## src/rtl/down_timer8_pkg.sv

```systemverilog
// Shared definitions for the 8-bit down-counter/timer: controller state
// encoding and the default counter width.
package down_timer8_pkg;

   localparam int WIDTH_DEF = 8;

   typedef enum logic [1:0] {
      IDLE = 2'd0,
      RUN  = 2'd1,
      DONE = 2'd2
   } state_e;

endpackage

```

## src/rtl/down_timer8_subone.sv

```systemverilog
// Combinational WIDTH-bit decrement (modulo 2^WIDTH); the controller keeps it
// from ever being used at zero.
module down_timer8_subone
   import down_timer8_pkg::*;
#(
   parameter int WIDTH = WIDTH_DEF
) (
   input  logic [WIDTH-1:0] in_i,
   output logic [WIDTH-1:0] out_o
);

   localparam logic [WIDTH-1:0] ONE = {{(WIDTH-1){1'b0}}, 1'b1};

   assign out_o = in_i - ONE;

endmodule

```

## src/rtl/down_timer8.sv

```systemverilog
// Programmable down-counter/timer: load, start/stop, optional auto-reload and a
// registered one-cycle terminal-count pulse.
module down_timer8
   import down_timer8_pkg::*;
#(
   parameter int WIDTH = WIDTH_DEF
) (
   input  logic             clk_i,
   input  logic             reset_ni,
   input  logic             load_i,
   input  logic [WIDTH-1:0] load_val_i,
   input  logic             start_i,
   input  logic             stop_i,
   input  logic             auto_rl_i,
   output logic [WIDTH-1:0] count_o,
   output logic             busy_o,
   output logic             done_o,
   output logic             tc_o
);

   localparam logic [WIDTH-1:0] ZERO = '0;
   localparam logic [WIDTH-1:0] ONE  = {{(WIDTH-1){1'b0}}, 1'b1};

   state_e           state_q, state_d;
   logic [WIDTH-1:0] count_q, count_d;
   logic [WIDTH-1:0] reload_q, reload_d;
   logic             tc_q, tc_d;
   logic [WIDTH-1:0] count_dec;

   down_timer8_subone #(.WIDTH(WIDTH)) u_subone (
      .in_i  (count_q),
      .out_o (count_dec)
   );

   always_ff @(posedge clk_i or negedge reset_ni) begin
      if (!reset_ni) begin
         state_q  <= IDLE;
         count_q  <= ZERO;
         reload_q <= ZERO;
         tc_q     <= 1'b0;
      end else begin
         state_q  <= state_d;
         count_q  <= count_d;
         reload_q <= reload_d;
         tc_q     <= tc_d;
      end
   end

   // Command priority: load, then stop, then start / free-running count.
   always_comb begin
      state_d  = state_q;
      count_d  = count_q;
      reload_d = reload_q;
      tc_d     = 1'b0;
      if (load_i) begin
         count_d  = load_val_i;
         reload_d = load_val_i;
         state_d  = IDLE;
      end else if (stop_i) begin
         if (state_q == RUN) begin
            state_d = IDLE;
         end
      end else begin
         case (state_q)
            IDLE: begin
               if (start_i) begin
                  if (count_q != ZERO) begin
                     state_d = RUN;
                  end else begin
                     state_d = DONE;
                     tc_d    = 1'b1;
                  end
               end
            end
            RUN: begin
               if (count_q > ONE) begin
                  count_d = count_dec;
               end else if (count_q == ONE && auto_rl_i && reload_q != ZERO) begin
                  count_d = reload_q;
                  tc_d    = 1'b1;
               end else begin
                  count_d = ZERO;
                  state_d = DONE;
                  tc_d    = (count_q == ONE);
               end
            end
            DONE: begin
               count_d = ZERO;
               if (start_i) begin
                  if (reload_q != ZERO) begin
                     count_d = reload_q;
                     state_d = RUN;
                  end else begin
                     tc_d = 1'b1;
                  end
               end
            end
            default: begin
               state_d = IDLE;
            end
         endcase
      end
   end

   assign count_o = count_q;
   assign busy_o  = (state_q == RUN);
   assign done_o  = (state_q == DONE);
   assign tc_o    = tc_q;

endmodule

```

## config.mk

```make
export PLATFORM = ihp-sg13g2
export DESIGN_NAME = down_timer8
export DESIGN_NICKNAME = d
export VERILOG_FILES = /design/src/rtl/down_timer8_pkg.sv /design/src/rtl/down_timer8_subone.sv /design/src/rtl/down_timer8.sv
export SDC_FILE = /design/constraint.sdc
export NUM_CORES = 1
export LEC_CHECK = 0
export ABC_AREA = 1
export ABC_CLOCK_PERIOD_IN_PS = 1150
export CORE_UTILIZATION = 42
export DETAILED_ROUTE_END_ITERATION = 12
export DONT_BUFFER_PORTS = 1
export PLACE_DENSITY = 0.58
export SLEW_MARGIN = 0
export SYNTH_ARGS = -nofsm -noshare
export SYNTH_HDL_FRONTEND = slang
export SYNTH_SLANG_ARGS = --single-unit
```

## constraint.sdc

```tcl
create_clock -name clk_i -period 1.15 [get_ports clk_i]
set_input_delay 0.115 -clock clk_i [delete_from_list [all_inputs] [get_ports clk_i]]
set_output_delay 0.115 -clock clk_i [all_outputs]
set_load 0.005 [all_outputs]
```

## ihp-sg13g2_excerpts/config.mk

```make
# Excerpt of ihp-sg13g2/config.mk
# The design's config.mk overrides what is set with ?=.
export DONT_USE_CELLS += \
sg13g2_lgcp_1 \
sg13g2_sighold \
sg13g2_slgcp_1 \
sg13g2_dfrbp_2
export IO_PLACER_V ?= Metal2
export IO_PLACER_H ?= Metal3
export CORE_MARGIN ?= 17.5
export PLACE_DENSITY ?= 0.65
export MIN_ROUTING_LAYER    ?= Metal2
export MAX_ROUTING_LAYER    ?= Metal5
```

## ihp-sg13g2_excerpts/tech.lef

```lef
# Excerpt of ihp-sg13g2/lef/sg13g2_tech.lef
LAYER Metal1
  TYPE ROUTING ;
  DIRECTION HORIZONTAL ;
  PITCH 0.42 ;
  WIDTH 0.16 ;
END Metal1
LAYER Metal2
  TYPE ROUTING ;
  DIRECTION VERTICAL ;
  PITCH 0.48 ;
  WIDTH 0.20 ;
END Metal2
LAYER Metal3
  TYPE ROUTING ;
  DIRECTION HORIZONTAL ;
  PITCH 0.42 ;
  WIDTH 0.20 ;
END Metal3
LAYER Metal4
  TYPE ROUTING ;
  DIRECTION VERTICAL ;
  PITCH 0.48 ;
  WIDTH 0.20 ;
END Metal4
LAYER Metal5
  TYPE ROUTING ;
  DIRECTION HORIZONTAL ;
  PITCH 0.42 ;
  WIDTH 0.20 ;
END Metal5
# Excerpt of ihp-sg13g2/lef/sg13g2_stdcell.lef
SITE CoreSite
  CLASS CORE ;
  SIZE 0.48 BY 3.78 ;
END CoreSite
```

## ihp-sg13g2_excerpts/setRC.tcl

```tcl
# Excerpt of ihp-sg13g2/setRC.tcl
# Resistance in kohm and capacitance in pF, per um of wire. Final timing uses extracted values instead.
set_layer_rc -layer Metal2 -resistance 2.53519E-03 -capacitance 1.69121E-04
set_layer_rc -layer Metal3 -resistance 1.54329E-03 -capacitance 1.82832E-04
set_layer_rc -layer Metal4 -resistance 6.31424E-04 -capacitance 1.66454E-04
set_layer_rc -layer Metal5 -resistance 6.84051E-04 -capacitance 8.57431E-05
set_wire_rc -signal -resistance 2.07259E-03 -capacitance 1.73072E-04
set_wire_rc -clock -resistance 2.48603E-03 -capacitance 1.44812E-04
```

## ihp-sg13g2_excerpts/cells.lib

```liberty
/* Parts of the Liberty data used for synthesis and timing (excerpt, values as in the source). It
   holds, for a selection of cell families, the type with the most total area after synthesis of the
   first run. It also covers part of the worst setup path after synthesis of the first run. Some of
   that path's arcs have their delay table, with only the index points near the path's slews and
   loads. Where several tables fit an arc's edges, the slowest sets its delay; tables that set no
   delay on this path are left out. Everything else is left out. */
/* ihp-sg13g2/lib/sg13g2_stdcell_typ_1p20V_25C.lib */
library (sg13g2_stdcell_typ_1p20V_25C) {
  delay_model : table_lookup;
  capacitive_load_unit (1,pf);
  leakage_power_unit : "1pW";
  time_unit : "1ns";
  voltage_unit : "1V";
  input_threshold_pct_fall : 50;
  input_threshold_pct_rise : 50;
  nom_temperature : 25;
  nom_voltage : 1.2;
  output_threshold_pct_fall : 50;
  output_threshold_pct_rise : 50;
  slew_lower_threshold_pct_fall : 20;
  slew_lower_threshold_pct_rise : 20;
  slew_upper_threshold_pct_fall : 80;
  slew_upper_threshold_pct_rise : 80;
  operating_conditions (sg13g2_stdcell_typ_1p20V_25C) {
    process : 1;
    temperature : 25;
    voltage : 1.2;
  }
  lu_table_template (TIMING_DELAY_7x7ds1) {
    variable_1 : input_net_transition;
    variable_2 : total_output_net_capacitance;
  }
  cell (sg13g2_a21o_1) {
    area : 12.7008;
    cell_leakage_power : 158.296;
    pin (X) {
      direction : "output";
      function : "((A1*A2)+B1)";
      max_capacitance : 0.3;
    }
    pin (A1) {
      direction : "input";
      capacitance : 0.00271758;
    }
    pin (A2) {
      direction : "input";
      capacitance : 0.00280734;
    }
    pin (B1) {
      direction : "input";
      capacitance : 0.00263163;
    }
  }
  cell (sg13g2_a22oi_1) {
    area : 10.8486;
    pin (Y) {
      direction : "output";
      function : "!((A1*A2)+(B1*B2))";
      max_capacitance : 0.3;
      timing () {
        related_pin : "B1";
        timing_sense : negative_unate;
        timing_type : combinational;
        when : "(A1 * !A2)";
        cell_rise (TIMING_DELAY_7x7ds1) {
          index_1 ("0.0186, 0.0966, 0.174");
          index_2 ("0.001, 0.0234, 0.039");
          values ( \
            "0.0570122, 0.189285, 0.279486", \
            "0.0875936, 0.225227, 0.315707", \
            "0.108453, 0.259634, 0.350844" \
          );
        }
      }
    }
    pin (A1) {
      direction : "input";
      capacitance : 0.00310361;
    }
    pin (A2) {
      direction : "input";
      capacitance : 0.00309569;
    }
    pin (B1) {
      direction : "input";
      capacitance : 0.00303787;
    }
    pin (B2) {
      direction : "input";
      capacitance : 0.00301539;
    }
  }
  cell (sg13g2_buf_4) {
    area : 14.5152;
    pin (X) {
      direction : "output";
      function : "A";
      max_capacitance : 1.2;
      timing () {
        related_pin : "A";
        timing_sense : positive_unate;
        timing_type : combinational;
        cell_fall (TIMING_DELAY_7x7ds1) {
          index_1 ("0.0186, 0.0966, 0.174");
          index_2 ("0.001, 0.0936");
          values ( \
            "0.0624446, 0.126646", \
            "0.0998451, 0.165055", \
            "0.124525, 0.191821" \
          );
        }
      }
    }
    pin (A) {
      direction : "input";
      capacitance : 0.00370215;
    }
  }
  cell (sg13g2_dfrbpq_1) {
    area : 48.9888;
    cell_leakage_power : 510.516;
    pin (Q) {
      direction : "output";
      function : "IQ";
      max_capacitance : 0.3;
      timing () {
        related_pin : "CLK";
        timing_sense : non_unate;
        timing_type : rising_edge;
        cell_rise (TIMING_DELAY_7x7ds1) {
          index_1 ("0.0186, 0.0966, 0.174");
          index_2 ("0.001, 0.0234");
          values ( \
            "0.156312, 0.221556", \
            "0.193883, 0.259702", \
            "0.219552, 0.28525" \
          );
        }
      }
    }
    pin (CLK) {
      direction : "input";
      capacitance : 0.00276968;
    }
    pin (D) {
      direction : "input";
      capacitance : 0.00141962;
    }
    pin (RESET_B) {
      direction : "input";
      capacitance : 0.00508666;
    }
    ff (IQ,IQN) {
      clear : "RESET_B'";
      clocked_on : "CLK";
      next_state : "D";
    }
  }
  cell (sg13g2_inv_1) {
    area : 5.4432;
    cell_leakage_power : 63.0032;
    pin (Y) {
      direction : "output";
      function : "!(A)";
      max_capacitance : 0.3;
    }
    pin (A) {
      direction : "input";
      capacitance : 0.00286745;
    }
  }
  cell (sg13g2_inv_2) {
    area : 7.2576;
    pin (Y) {
      direction : "output";
      function : "!(A)";
      max_capacitance : 0.6;
      timing () {
        related_pin : "A";
        timing_sense : negative_unate;
        timing_type : combinational;
        cell_fall (TIMING_DELAY_7x7ds1) {
          index_1 ("0.0966, 0.174, 0.3294");
          index_2 ("0.001, 0.0468");
          values ( \
            "0.0342181, 0.117249", \
            "0.0429622, 0.15119", \
            "0.0539328, 0.201876" \
          );
        }
      }
    }
    pin (A) {
      direction : "input";
      capacitance : 0.00567488;
    }
  }
  cell (sg13g2_nand2_1) {
    area : 7.2576;
    cell_leakage_power : 81.2456;
    pin (Y) {
      direction : "output";
      function : "!(A*B)";
      max_capacitance : 0.3;
    }
    pin (A) {
      direction : "input";
      capacitance : 0.00288593;
    }
    pin (B) {
      direction : "input";
      capacitance : 0.00297812;
    }
  }
  cell (sg13g2_nor2_1) {
    area : 7.2576;
    cell_leakage_power : 82.9235;
    pin (Y) {
      direction : "output";
      function : "!(A+B)";
      max_capacitance : 0.3;
      timing () {
        related_pin : "B";
        timing_sense : negative_unate;
        timing_type : combinational;
        cell_rise (TIMING_DELAY_7x7ds1) {
          index_1 ("0.0186, 0.0966, 0.174");
          index_2 ("0.001, 0.0234");
          values ( \
            "0.0354437, 0.167884", \
            "0.0583183, 0.203188", \
            "0.0706742, 0.236449" \
          );
        }
      }
    }
    pin (A) {
      direction : "input";
      capacitance : 0.00304068;
    }
    pin (B) {
      direction : "input";
      capacitance : 0.00291906;
    }
  }
}
```

=== Use of the excerpt's cells after synthesis of the first run ===
{| class="wikitable"
|+ Instances and area
! cell !! number !! total area (µm²)
|-
| dfrbpq_1 || 19 || 930.8
|-
| nor2_1 || 26 || 188.7
|-
| nand2_1 || 22 || 159.7
|-
| inv_1 || 22 || 119.8
|-
| a21o_1 || 8 || 101.6
|-
| a22oi_1 || 8 || 86.8
|-
| buf_4 || 3 || 43.5
|-
| inv_2 || 3 || 21.8
|-
| other types (14) || 54 || 555.2
|-
| all cells || 165 || 2207.8
|}

=== Cell delays on the worst setup path before layout of the first run ===
No wires, ideal clock.

* Kind: flip-flop to flip-flop
* Clock arrival at the launching flip-flop: 0.0000 ns

{| class="wikitable"
|+ Arc by arc
! cell !! pins !! edge in and out !! slew at the input (ns) !! output load (pF) !! cell delay (ns) !! arrival at the output (ns)
|-
| dfrbpq_1 || CLK->Q || rise->rise || 0.0000 || 0.0203 || 0.2034 || 0.2034
|-
| inv_4 || A->Y || rise->fall || 0.0911 || 0.0086 || 0.0378 || 0.2411
|-
| nor2_1 || B->Y || fall->rise || 0.0250 || 0.0170 || 0.1325 || 0.3736
|-
| inv_2 || A->Y || rise->fall || 0.1574 || 0.0090 || 0.0589 || 0.4325
|-
| a22oi_1 || B1->Y || fall->rise || 0.0422 || 0.0177 || 0.1661 || 0.5986
|-
| inv_2 || A->Y || rise->fall || 0.1863 || 0.0091 || 0.0635 || 0.6622
|-
| buf_4 || A->X || fall->fall || 0.0464 || 0.0291 || 0.0954 || 0.7575
|-
| a221oi_1 || C1->Y || fall->rise || 0.0376 || 0.0032 || 0.0841 || 0.8416
|-
| a22oi_1 || B1->Y || rise->fall || 0.1100 || 0.0014 || 0.0698 || 0.9114
|}

* Data arrival time: 0.9114 ns
* Required time: 1.0228 ns
* Slack: 0.1114 ns

==> summary.md, run 1 <==
By area the synthesized netlist is led by dfrbpq_1 42%, nor2_1 8.5%, nand2_1 7.2%. The placed instance area was 0.002268 mm^2; the number of buffers on the longest clock path was 2. The final worst clock skew is 0.003765 ns. Synthesis instantiated 22 different standard cells from the library. The number of setup violations in the final report came out at 0. The run gives 3501 um as the half-perimeter wire length of the detailed placement result. In this run, synthesis produced a sequential element count of 19. Power comes to 1748 uW. TritonCTS built the clock tree. Clock tree synthesis selected as its root buffer the cell buf_4.

In the synthesized netlist, the number of instances is 165. The mean cell area of the mapped netlist is 13.38 um^2. For the fill cell total of the finished layout, the log shows 310. The max-fanout violation count is 0. The count of input and output buffers came out at 0.

Startpoint kind of the worst setup timing path: a register. The number of DRC violations after detailed-routing iteration 0 is 59. The top cell types in the final layout, fill and taps aside, are 23 x inv_1, 21 x nor2_1, 19 x nand2_1.

The tools report the final-report hold violation count as 0. Once detail routing completed, the nets flagged for antenna violations numbered 0. The total global-route track usage was 0.05906. Of all nets on the critical path, the largest fanout is 3.

Dividing the detail-routed via count by the number of cells gives 6.129. The tree built by TritonCTS fans out to 19 sinks. The critical path in this run is classified as register to register. The class of the tightest hold or removal check is primary input to asynchronous set/reset pin. The number of global-route vias before repair was 1206. The reg-to-reg startpoint was count_o[0]. The number of max-slew violations in the final report was 0. VDD sags by at most 4714 uV. The net count of the finished layout is 201. The depth of the most critical reg-to-reg path was 9; the wire length of the first global-routing pass was 7236 um. The run gives 0 as the total overflow reported by the global router. The count of standard-cell rows is 18, and the minimum period implied by the final worst setup slack is 1.076 ns. The floorplan step defined a die boundary enclosing 0.01156 mm^2.

The logs give 4 for the iteration count of the initial detailed-routing pass and 0.1596 uW for the leakage power summed over all cells. The overall die height is 107.5 um. Measured slew at the worst slew-check pin: 0.2011 ns. The register clock-pin slew on the reported worst setup and hold paths works out to 0.04 ns. After detailed routing, the average wire length per cell comes to 23.59 um. The endpoint kind of the worst setup timing path is a register. Number of antenna violations at the first check in global routing: 0. In the routed design, unresolved DRC markers number 0.

The post-route fraction of the period consumed by the critical path came out at 0.9360. Power spread over the standard cell area amounts to 716.1 mW/mm^2. The yosys synthesis warning count was 1.

The area fraction of the dominant cell type after synthesis works out to 0.4216. The post-route setup TNS was 0 ns; the clock insertion delay at the later pin of the skew report was 0.19 ns. The fraction of final layout cells sized beyond drive strength 1 came out at 0.1720. The count of pins on the block boundary came out at 25. The finished cells cover 0.002440 mm^2. For the area of the placeable core, the log shows 0.004899 mm^2.

Leaving out fill and tap cells, the most frequent cell in the layout is inv_1. The cell type with the highest aggregate area in the netlist was dfrbpq_1. The die is 107.5 um wide. The sequential element share of the synthesized area is 0.4216. Across the placement rows, the number of tap cells is 0.

The run gives 0.4507 as the initial standard-cell utilization of the core. Maximum operating frequency: 0.9291 GHz. The post-detailed-routing wire length was 4388 um; the number of antenna cells inserted was 0. Tracing the worst setup path back leads to its startpoint at count_o[0]. The flow ran to the end, and the final reports show no timing, DRC or antenna violations. The routed layout has 1140 vias. At the worst endpoint, the required time is 1.21 ns.

In this run, CTS created clock tree buffers numbering 5. The net count after synthesis is 179. Across all hold checks on the routed design, the worst slack comes to 0.01879 ns. The number of levels in the clock H-tree was 2; the relative area change from synthesis to final layout was 10.52%. Data arrives at the worst endpoint at 1.14 ns. Cell area after synthesis: 0.002208 mm^2. The pin count of the biggest net entering global routing is 28. The tool flagged a number of max-cap violations equal to 0. The normalized max-slew margin came out at 0.9198. Routability-driven placement finished with a final weighted congestion of 0.4959.
critical path: stages (launching register included):
cell and delay, ns:
dfrbpq_2 0.20, buf_8 0.08, nor2_2 0.06, nand2_2 0.08
inv_1 0.07, nand2_1 0.10, xor2_1 0.12, nor2_1 0.08
o21ai_1 0.08, a22oi_1 0.07
final timing paths:
kind | slack, ns | endpoint
setup / recovery | 0.07 | count_o[6]
hold / removal | 0.02 | reload_q[7]
setup reg to reg | 0.07 | count_o[6]
hold reg to reg | 0.32 | state_q[0]
max in group asynchronous | 1.11 | count_o[4]
min in group clk_i | 0.04 | reload_q[7]
registers in the layout, summed over array words and instances (netlist names):
signal / flops
count_o: 8
reload_q: 8
state_q: 2
tc_o: 1
cells by family after synthesis:
| logic type | synth area share |
|---|---|
| xor gates and xnor gates | 0.01315 |
| buffers and inverters | 0.1003 |
| AOI/OAI and AO/OA | 0.2094 |
| and+or+nand+nor | 0.2556 |
| DFF | 0.4216 |
cells in the mapped netlist:
cell      count
nor2_1       26
nand2_1      22
a21oi_1       8
nand3_1       7
inv_4         2
dfrbpq_1     19
nor2b_1       1
xnor2_1       1
o21ai_1      11
xor2_1        1
nor3_1        2
nor2_2        5
nand2b_1      2
and2_1        1
buf_4         3
a22oi_1       8
inv_1        22
nand2_2       4
inv_2         3
a21o_1        8
a221oi_1      7
buf_1         2
per-layer routing:
metal / routed length, um / track usage / up-vias
Metal1: - / - / 604
Metal3: 2188 / 0.1042 / 6
Metal5: 0 / 0 / -
Metal2: 2188 / 0.1354 / 530
Metal4: 11 / 0 / 0
stage by stage:
stage          utilization  cells  worst slack, ns
6_report            0.4981    186          0.07363
3_5_place_dp        0.4630    176          0.04454
5_1_grt             0.4981    186         -0.01047
3_3_place_gp        0.4630    176          0.04712
4_1_cts             0.4822    183          0.04046
2_1_floorplan            -    165           0.1114
power by group:
part	switching, uW	total [uW]	internal (uW)
clock network	156	319	162
logic	211	367	156
registers	47.4	1060	1010
total	415	1750	1330
area by class of cell:
type                            instances  area [um^2]  share of cell area
Timing Repair Buffer                   20        172.4             0.07063
Clock buffer                            5        72.58             0.02974
Clock inverter                          1        5.443            0.002230
Sequential cell                        19        934.4              0.3829
Multi-Input combinational cell        114         1092              0.4476
Inverter                               27        163.3             0.06691
what timing repair did:
item | in CTS | in global routing
endpoints found under the hold margin | 1 | 0
setup endpoints to repair | 0 | 11
resized for setup | 0 | 13
setup buffers | 0 | 3
hold buffers | 1 | 0
(Power assumes the default switching activity.)
==> run 2, diff against run 1 <==
Settings changed: CORE_UTILIZATION 42 to 40, PLACE_DENSITY 0.58 to 0.55.
==> run 2 against run 1 <==
Net effect: clock-buffer cell count unchanged; largest power group unchanged; wire length rose by 3.6%; clock skew rose by 0.0027 ns; global-route usage is 0.41 points lower; combinational power fell by 2%; fmax decreased by 0.20%; first-iteration DRC count increased by 56%; register-to-register slack hardly changed.
==> summary.md, run 2 (synthesis results as in run 1) <==
The flow ran to the end, and the final reports show no timing, DRC or antenna violations. The final worst clock skew was 0.006471 ns (+0.002706 ns). The number of DRC violations after detailed-routing iteration 0 is 92 (+56%).

The worst reg-to-reg setup slack came out at 0.07 ns (about the same). The final standard cell utilization of the core came out at 0.4627 (-0.03540). The number of max-slew violations in the final report is 0 (unchanged). The hold-critical path depth was 1; the overall via count from detail_route was 1134 (-0.53%). The leakage power summed over all cells was 0.1839 uW (+15%); the filler-free cell count of the finished design was 186 (unchanged). The endpoint kind of the worst setup timing path is a register.

Final-report hold violation count: 0 (unchanged). The post-detailed-routing wire length came out at 4547 um (+3.6%). The worst-path maximum fanout was 5 (+2); the post-route setup TNS was 0 ns (unchanged).

The launch point of the worst hold path is load_i. The number of placed cells counting well taps is 176 (unchanged). The worst register-to-register path begins at count_o[0]. The startpoint kind of the worst setup timing path is a register. Fill cell total of the finished layout: 346 (+12%). TritonCTS built the clock tree. The number of buffers created by CTS is 5 (unchanged). For the worst slack on hold paths, the log shows 0.01307 ns (-0.005723 ns). Post-route fraction of the period consumed by the critical path: 0.9378 (+0.001842).

The tools report the max-fanout violation count as 0 (unchanged). The power density over cell area is 709.1 mW/mm^2 (-0.98%), and the number of levels in the clock H-tree is 2 (unchanged). The fraction of final layout cells sized beyond drive strength 1 is 0.1667 (-0.005376), and the number of nets in the finished design is 201 (unchanged). The setup path with the least slack is of type register to register.

The tools report the total global-route track usage as 0.05492 (-0.004137). For the half-perimeter wire length of the detailed placement result, the log shows 3509 um (+0.25%). For the normalized max-slew margin, the log shows 0.9271 (+0.007277). The initial standard-cell utilization of the core is 0.4159 (-0.03481). The per-cell via count in the routed design was 6.097 (-0.53%). The routed length per placed instance was 24.45 um (+3.6%); the pin count of the biggest net entering global routing was 28 (unchanged).

Relative area change from synthesis to final layout: 11.26%. The class of the tightest hold or removal check was primary input to register. Setup repair after global routing could not meet its margin everywhere. The width of the die is 109.3 um (+1.7%), and the count of pins on the block boundary is 25 (unchanged).

The data required time at the worst endpoint was 1.21 ns (about the same); the count of input and output buffers was 0 (unchanged). The run gives 0 (unchanged) as the number of antenna cells inserted. The number of setup violations in the final report is 0 (unchanged). The clock insertion delay at the later pin of the skew report was 0.19 ns (about the same); the minimum period implied by the final worst setup slack was 1.078 ns (+0.002118 ns).

The path with the worst hold slack has its endpoint at reload_q[7]. Count of standard-cell rows: 19 (+1). The measured slew at the worst slew-check pin is 0.1828 ns (-0.01825 ns). The total overflow reported by the global router is 0 (unchanged), and the residual DRC count is 0 (unchanged). The well tap count was 0 (unchanged); the number of antenna violations at the first check in global routing was 0 (unchanged).

The endpoint of the worst register-to-register path is count_o[2]. Leaving out fill and tap cells, the most frequent cells in the layout are 22 x nor2_1, 22 x inv_1, 21 x nand2_1. The die footprint is 0.01195 mm^2 (+3.4%), and the depth of the most critical reg-to-reg path is 9 (unchanged). The register clock-pin slew on the reported worst setup and hold paths was 0.04 ns (about the same). Number of global-route vias before repair: 1147 (-4.9%). The tools report the max-cap violation count as 0 (unchanged).

The area of the placeable core was 0.005309 mm^2 (+8.4%); the wire length of the first global-routing pass was 7113 um (-1.7%). For the number of buffers on the longest clock path, the log shows 2 (unchanged). Maximum operating frequency: 0.9272 GHz (-0.20%). The tools report the remaining antenna violation count as 0 (unchanged). The run gives 19 (unchanged) as the clock sink total. The tree is rooted in a buf_4. The critical path data arrival time came out at 1.14 ns (about the same). The overall die height is 109.3 um (+1.7%), and the peak supply drop is 11090 uV (+140%). The final estimated routing congestion in global placement came out at 0.4798 (-3.2%). Iteration count of the initial detailed-routing pass: 4 (unchanged).
==> run 2: changes by cell type in the layout (fill, tap and decap cells not counted), sizes merged <==
cell / delta
buf: -2
dlygate4sd3: +2
==> run 2: worst max path at each step <==
stage | from | endpoint | slack (ns) | cells after the start
after floorplan | state_q[0] | count_o[1] | 0.11 | 8
after global placement | count_o[0] | state_q[0] | 0.07 | 13
after detailed placement | count_o[0] | count_o[2] | 0.01 | 9
after CTS | count_o[0] | count_o[2] | -0.01 | 9
after global routing | count_o[0] | count_o[3] | -0.04 | 9
final | count_o[0] | count_o[2] | 0.07 | 9
==> run 2: per-stage QoR <==
step,setup slack [ns],total power [uW],instance area [um^2]
final,0.07152,1742,2457
after global routing,-0.04105,1851,2457
after CTS,-0.01071,1729,2351
after detailed placement,0.009705,1403,2273
after global placement,0.06874,1395,2273
after floorplan,0.1114,1303,2208
==> run 2: worst max-delay path: stages (launching register included) <==
cell and delay [ns]:
dfrbpq_2 0.21, inv_2 0.04, nor2_2 0.08, nand2_2 0.08
nor3_2 0.11, nand2_2 0.09, buf_8 0.09, o21ai_1 0.10
nand2_1 0.08, a22oi_1 0.07
==> run 2: layer usage <==
layer   vias to the layer above  GRT usage  wire length (um)  share of wire
Metal4                        0          0                55          0.012
Metal5                        -          0                 0              0
Metal1                      601          -                 -              -
Metal3                       15    0.08794              2154           0.47
Metal2                      518     0.1384              2337           0.51
==> run 2: area by class of cell <==
type,instances,area (um^2),area share
Inverter,27,165.1,0.06721
Multi-Input combinational cell,114,1081,0.4402
Clock inverter,1,5.443,0.002216
Clock buffer,5,72.58,0.02954
Timing Repair Buffer,20,196.0,0.07976
Sequential cell,19,936.2,0.3811
==> run 2: timing repair <==
action                     4_1_cts  5_1_grt
hold endpoints to repair         0        1
hold buffers                     0        3
resized for setup                0       12
setup buffers                    0        1
pin swaps                        0        5
setup endpoints to repair        1       10
cloned                           0        0
==> run 2: report_power, final <==
part	switching, uW	internal, uW
sequential	49.4	1020
combinational	210	148
clock	156	162
total	415	1330
==> run 3, diff against run 2 <==
Settings changed: PLACE_DENSITY 0.55 to 0.59.
==> run 3 against run 2 <==
Net effect: clock skew shrank 0.00053 ns; via count shrank 0.18%; register-to-register slack is essentially flat; sequential share of layout area grew 0.75 points; clock-buffer cell count is the same; highest routed layer unchanged.
==> summary.md, run 3 (synthesis results as in run 1) <==
The run finished with clean final reports. The count of standard-cell rows came out at 19 (unchanged). For the half-perimeter wire length of the detailed placement result, the log shows 3426 um (-2.4%). The category of the critical setup timing path was register to register. The final-report hold violation count is 0 (unchanged), and the post-route fraction of the period consumed by the critical path is 0.9307 (-0.007062). The residual DRC count came out at 0 (unchanged). Power density over cell area: 718.3 mW/mm^2 (+1.3%). The peak supply drop is 4871 uV (-56%), and the clock insertion delay at the later pin of the skew report is 0.19 ns (about the same). The tools report the number of antenna cells inserted as 0 (unchanged). The class of the tightest hold or removal check was primary input to register. In this design, the largest share of critical-path delay is due to compound AO/OA/AOI/OAI gates.

The leakage power summed over all cells is 0.1836 uW (-0.15%). The power spent charging and discharging nets is 407.3 uW (-1.9%), and the area of the placeable core is 0.005309 mm^2 (unchanged). The clock sink total is 19 (unchanged). For the combinational share of power, the log shows 0.206 (about the same).

The stage delay of the slowest cell on the critical path is 0.24 ns (+0.03 ns). Clock tree synthesis selected as its root buffer the cell buf_4. The critical path's slowest cell was dfrbpq_1. TritonCTS built the clock tree. The count of pins on the block boundary is 25 (unchanged), and the switching part of the total power is 0.2354 (-0.003072). The per-cell via count in the routed design is 6.119 (+0.36%). The tools report the final standard cell utilization of the core as 0.4539 (-0.008886). The tools report the normalized max-slew margin as 0.9257 (-0.001359). Minimum period implied by the final worst setup slack: 1.070 ns (-0.008122 ns). The critical path goes through inv_4 -> nor2_1 -> inv_2 -> a22oi_1 -> inv_2 -> buf_1 -> a221oi_1 -> a22oi_1. The final instance area is 0.002410 mm^2 (-1.9%), and the total power draw is 1731 uW (-0.65%).

The worst-path maximum fanout came out at 8 (+3). The tools report the iteration count of the initial detailed-routing pass as 4 (unchanged). Number of setup violations in the final report: 0 (unchanged). The max-fanout violation count came out at 0 (unchanged). The run gives 0.614 (+0.002) as the register share of total power. The final worst clock skew is 0.005944 ns (-0.0005270 ns). Leaving out fill and tap cells, the most frequent cell in the layout is inv_1. The run gives 67 (-27%) as the number of DRC violations after detailed-routing iteration 0. The critical path data arrival time was 1.13 ns (about the same); the initial standard-cell utilization of the core was 0.4159 (unchanged).

For the number of global-route vias before repair, the log shows 1161 (+1.2%). The logs give 5 (unchanged) for the number of buffers created by CTS and 0 (unchanged) for the number of antenna violations at the first check in global routing. The overall die height was 109.3 um (unchanged).

For the total global-route track usage, the log shows 0.05380 (-0.001117). Startpoint kind of the worst setup timing path: a register. The data required time at the worst endpoint was 1.21 ns (about the same).

The endpoint kind of the worst setup timing path is a register. The routed length per placed instance was 23.69 um (-3.1%). The area growth from synthesis to layout is 9.121%. The pin count of the biggest net entering global routing was 28 (unchanged); the number of buffers on the longest clock path was 2 (unchanged). The overall via count from detail_route is 1132 (-0.18%), and the cell-internal power is 1323 uW (-0.25%).

The measured slew at the worst slew-check pin is 0.1862 ns (+0.003408 ns), and the total overflow reported by the global router is 0 (unchanged). For the maximum operating frequency, the log shows 0.9343 GHz (+0.76%). The clock group share of total power is 0.180 (-0.003). The wire length of the first global-routing pass was 7077 um (-0.51%); the number of buffers and inverters on the critical path was 4 (+2). The logs give 0 (unchanged) for the remaining antenna violation count and 0.4797 (about the same) for the final estimated routing congestion in global placement. Register clock-pin slew on the reported worst setup and hold paths: 0.04 ns (about the same). For the well tap count, the log shows 0 (unchanged). The top cell types in the final layout, fill and taps aside, are 23 x inv_1, 21 x nand2_1, 19 x nor2_1.

The die footprint was 0.01195 mm^2 (unchanged). The number of levels in the clock H-tree was 2 (unchanged); the post-detailed-routing wire length was 4382 um (-3.6%). The width of the die is 109.3 um (unchanged), and the number of nets in the finished design is 200 (-0.50%). The fraction of final layout cells sized beyond drive strength 1 was 0.1730 (+0.006306). The count of input and output buffers works out to 0 (unchanged). Number of max-slew violations in the final report: 0 (unchanged).

The placed instance area was 0.002259 mm^2 (-0.64%); the max-cap violation count was 0 (unchanged).
run 3: cell count changes in the layout (fill, tap and decap cells not counted), sizes merged:
| cell | before | now |
|---|---|---|
| dlygate4sd3 | 3 | 0 |
| buf | 22 | 24 |
run 3: routing by layer:
layer	part of all wire	up-vias	routed length, um	global-route usage
Metal5	0	-	0	0
Metal2	0.50	518	2189	0.1275
Metal1	-	600	-	-
Metal4	0.016	0	69	0
Metal3	0.48	14	2122	0.09210
run 3: stage by stage:
stage	TNS [ns]	hold WS, ns	setup WS [ns]	instances
6_report	0	0.01455	0.07964	185
5_1_grt	-0.01056	0.009356	-0.006329	185
4_1_cts	0	0.01608	0.03159	181
3_5_place_dp	0	0.2189	0.02496	175
3_3_place_gp	0	0.2219	0.04911	175
2_1_floorplan	0	0.2120	0.1114	165
run 3: repair_timing:
item | CTS | global route
hold buffers | 0 | 0
resized for setup | 1 | 12
setup endpoints to repair | 1 | 10
setup buffers | 0 | 4
pin swaps | 0 | 3
run 3: final timing paths:
kind | from | end | slack, ns | cells past startpoint
hold / removal | load_i | reload_q[7] | 0.01 | 1
setup / recovery | state_q[0] | count_o[2] | 0.08 | 8
max in group asynchronous | reset_ni | count_o[7] | 1.10 | 0
min in group asynchronous | reset_ni | count_o[0] | 0.02 | 0
setup reg to reg | state_q[0] | count_o[2] | 0.08 | 8
hold reg to reg | state_q[1] | state_q[1] | 0.33 | 2
run 3: layout make-up:
| cell class | count | area [um^2] |
|---|---|---|
| Clock inverter | 1 | 5.443 |
| Multi-Input combinational cell | 114 | 1092 |
| Clock buffer | 5 | 72.58 |
| Timing Repair Buffer | 19 | 139.7 |
| Inverter | 27 | 163.3 |
| Sequential cell | 19 | 936.2 |
| Fill cell | 356 | 2899 |
run 3: power groups by stage:
stage / logic, uW / clock network (uW) / registers [uW]
detailed placement: 336 / 0 / 1060
finish: 356 / 311 / 1060
global placement: 336 / 0 / 1060
floorplan: 233 / 0 / 1070
global route: 410 / 354 / 1070
CTS: 339 / 325 / 1060
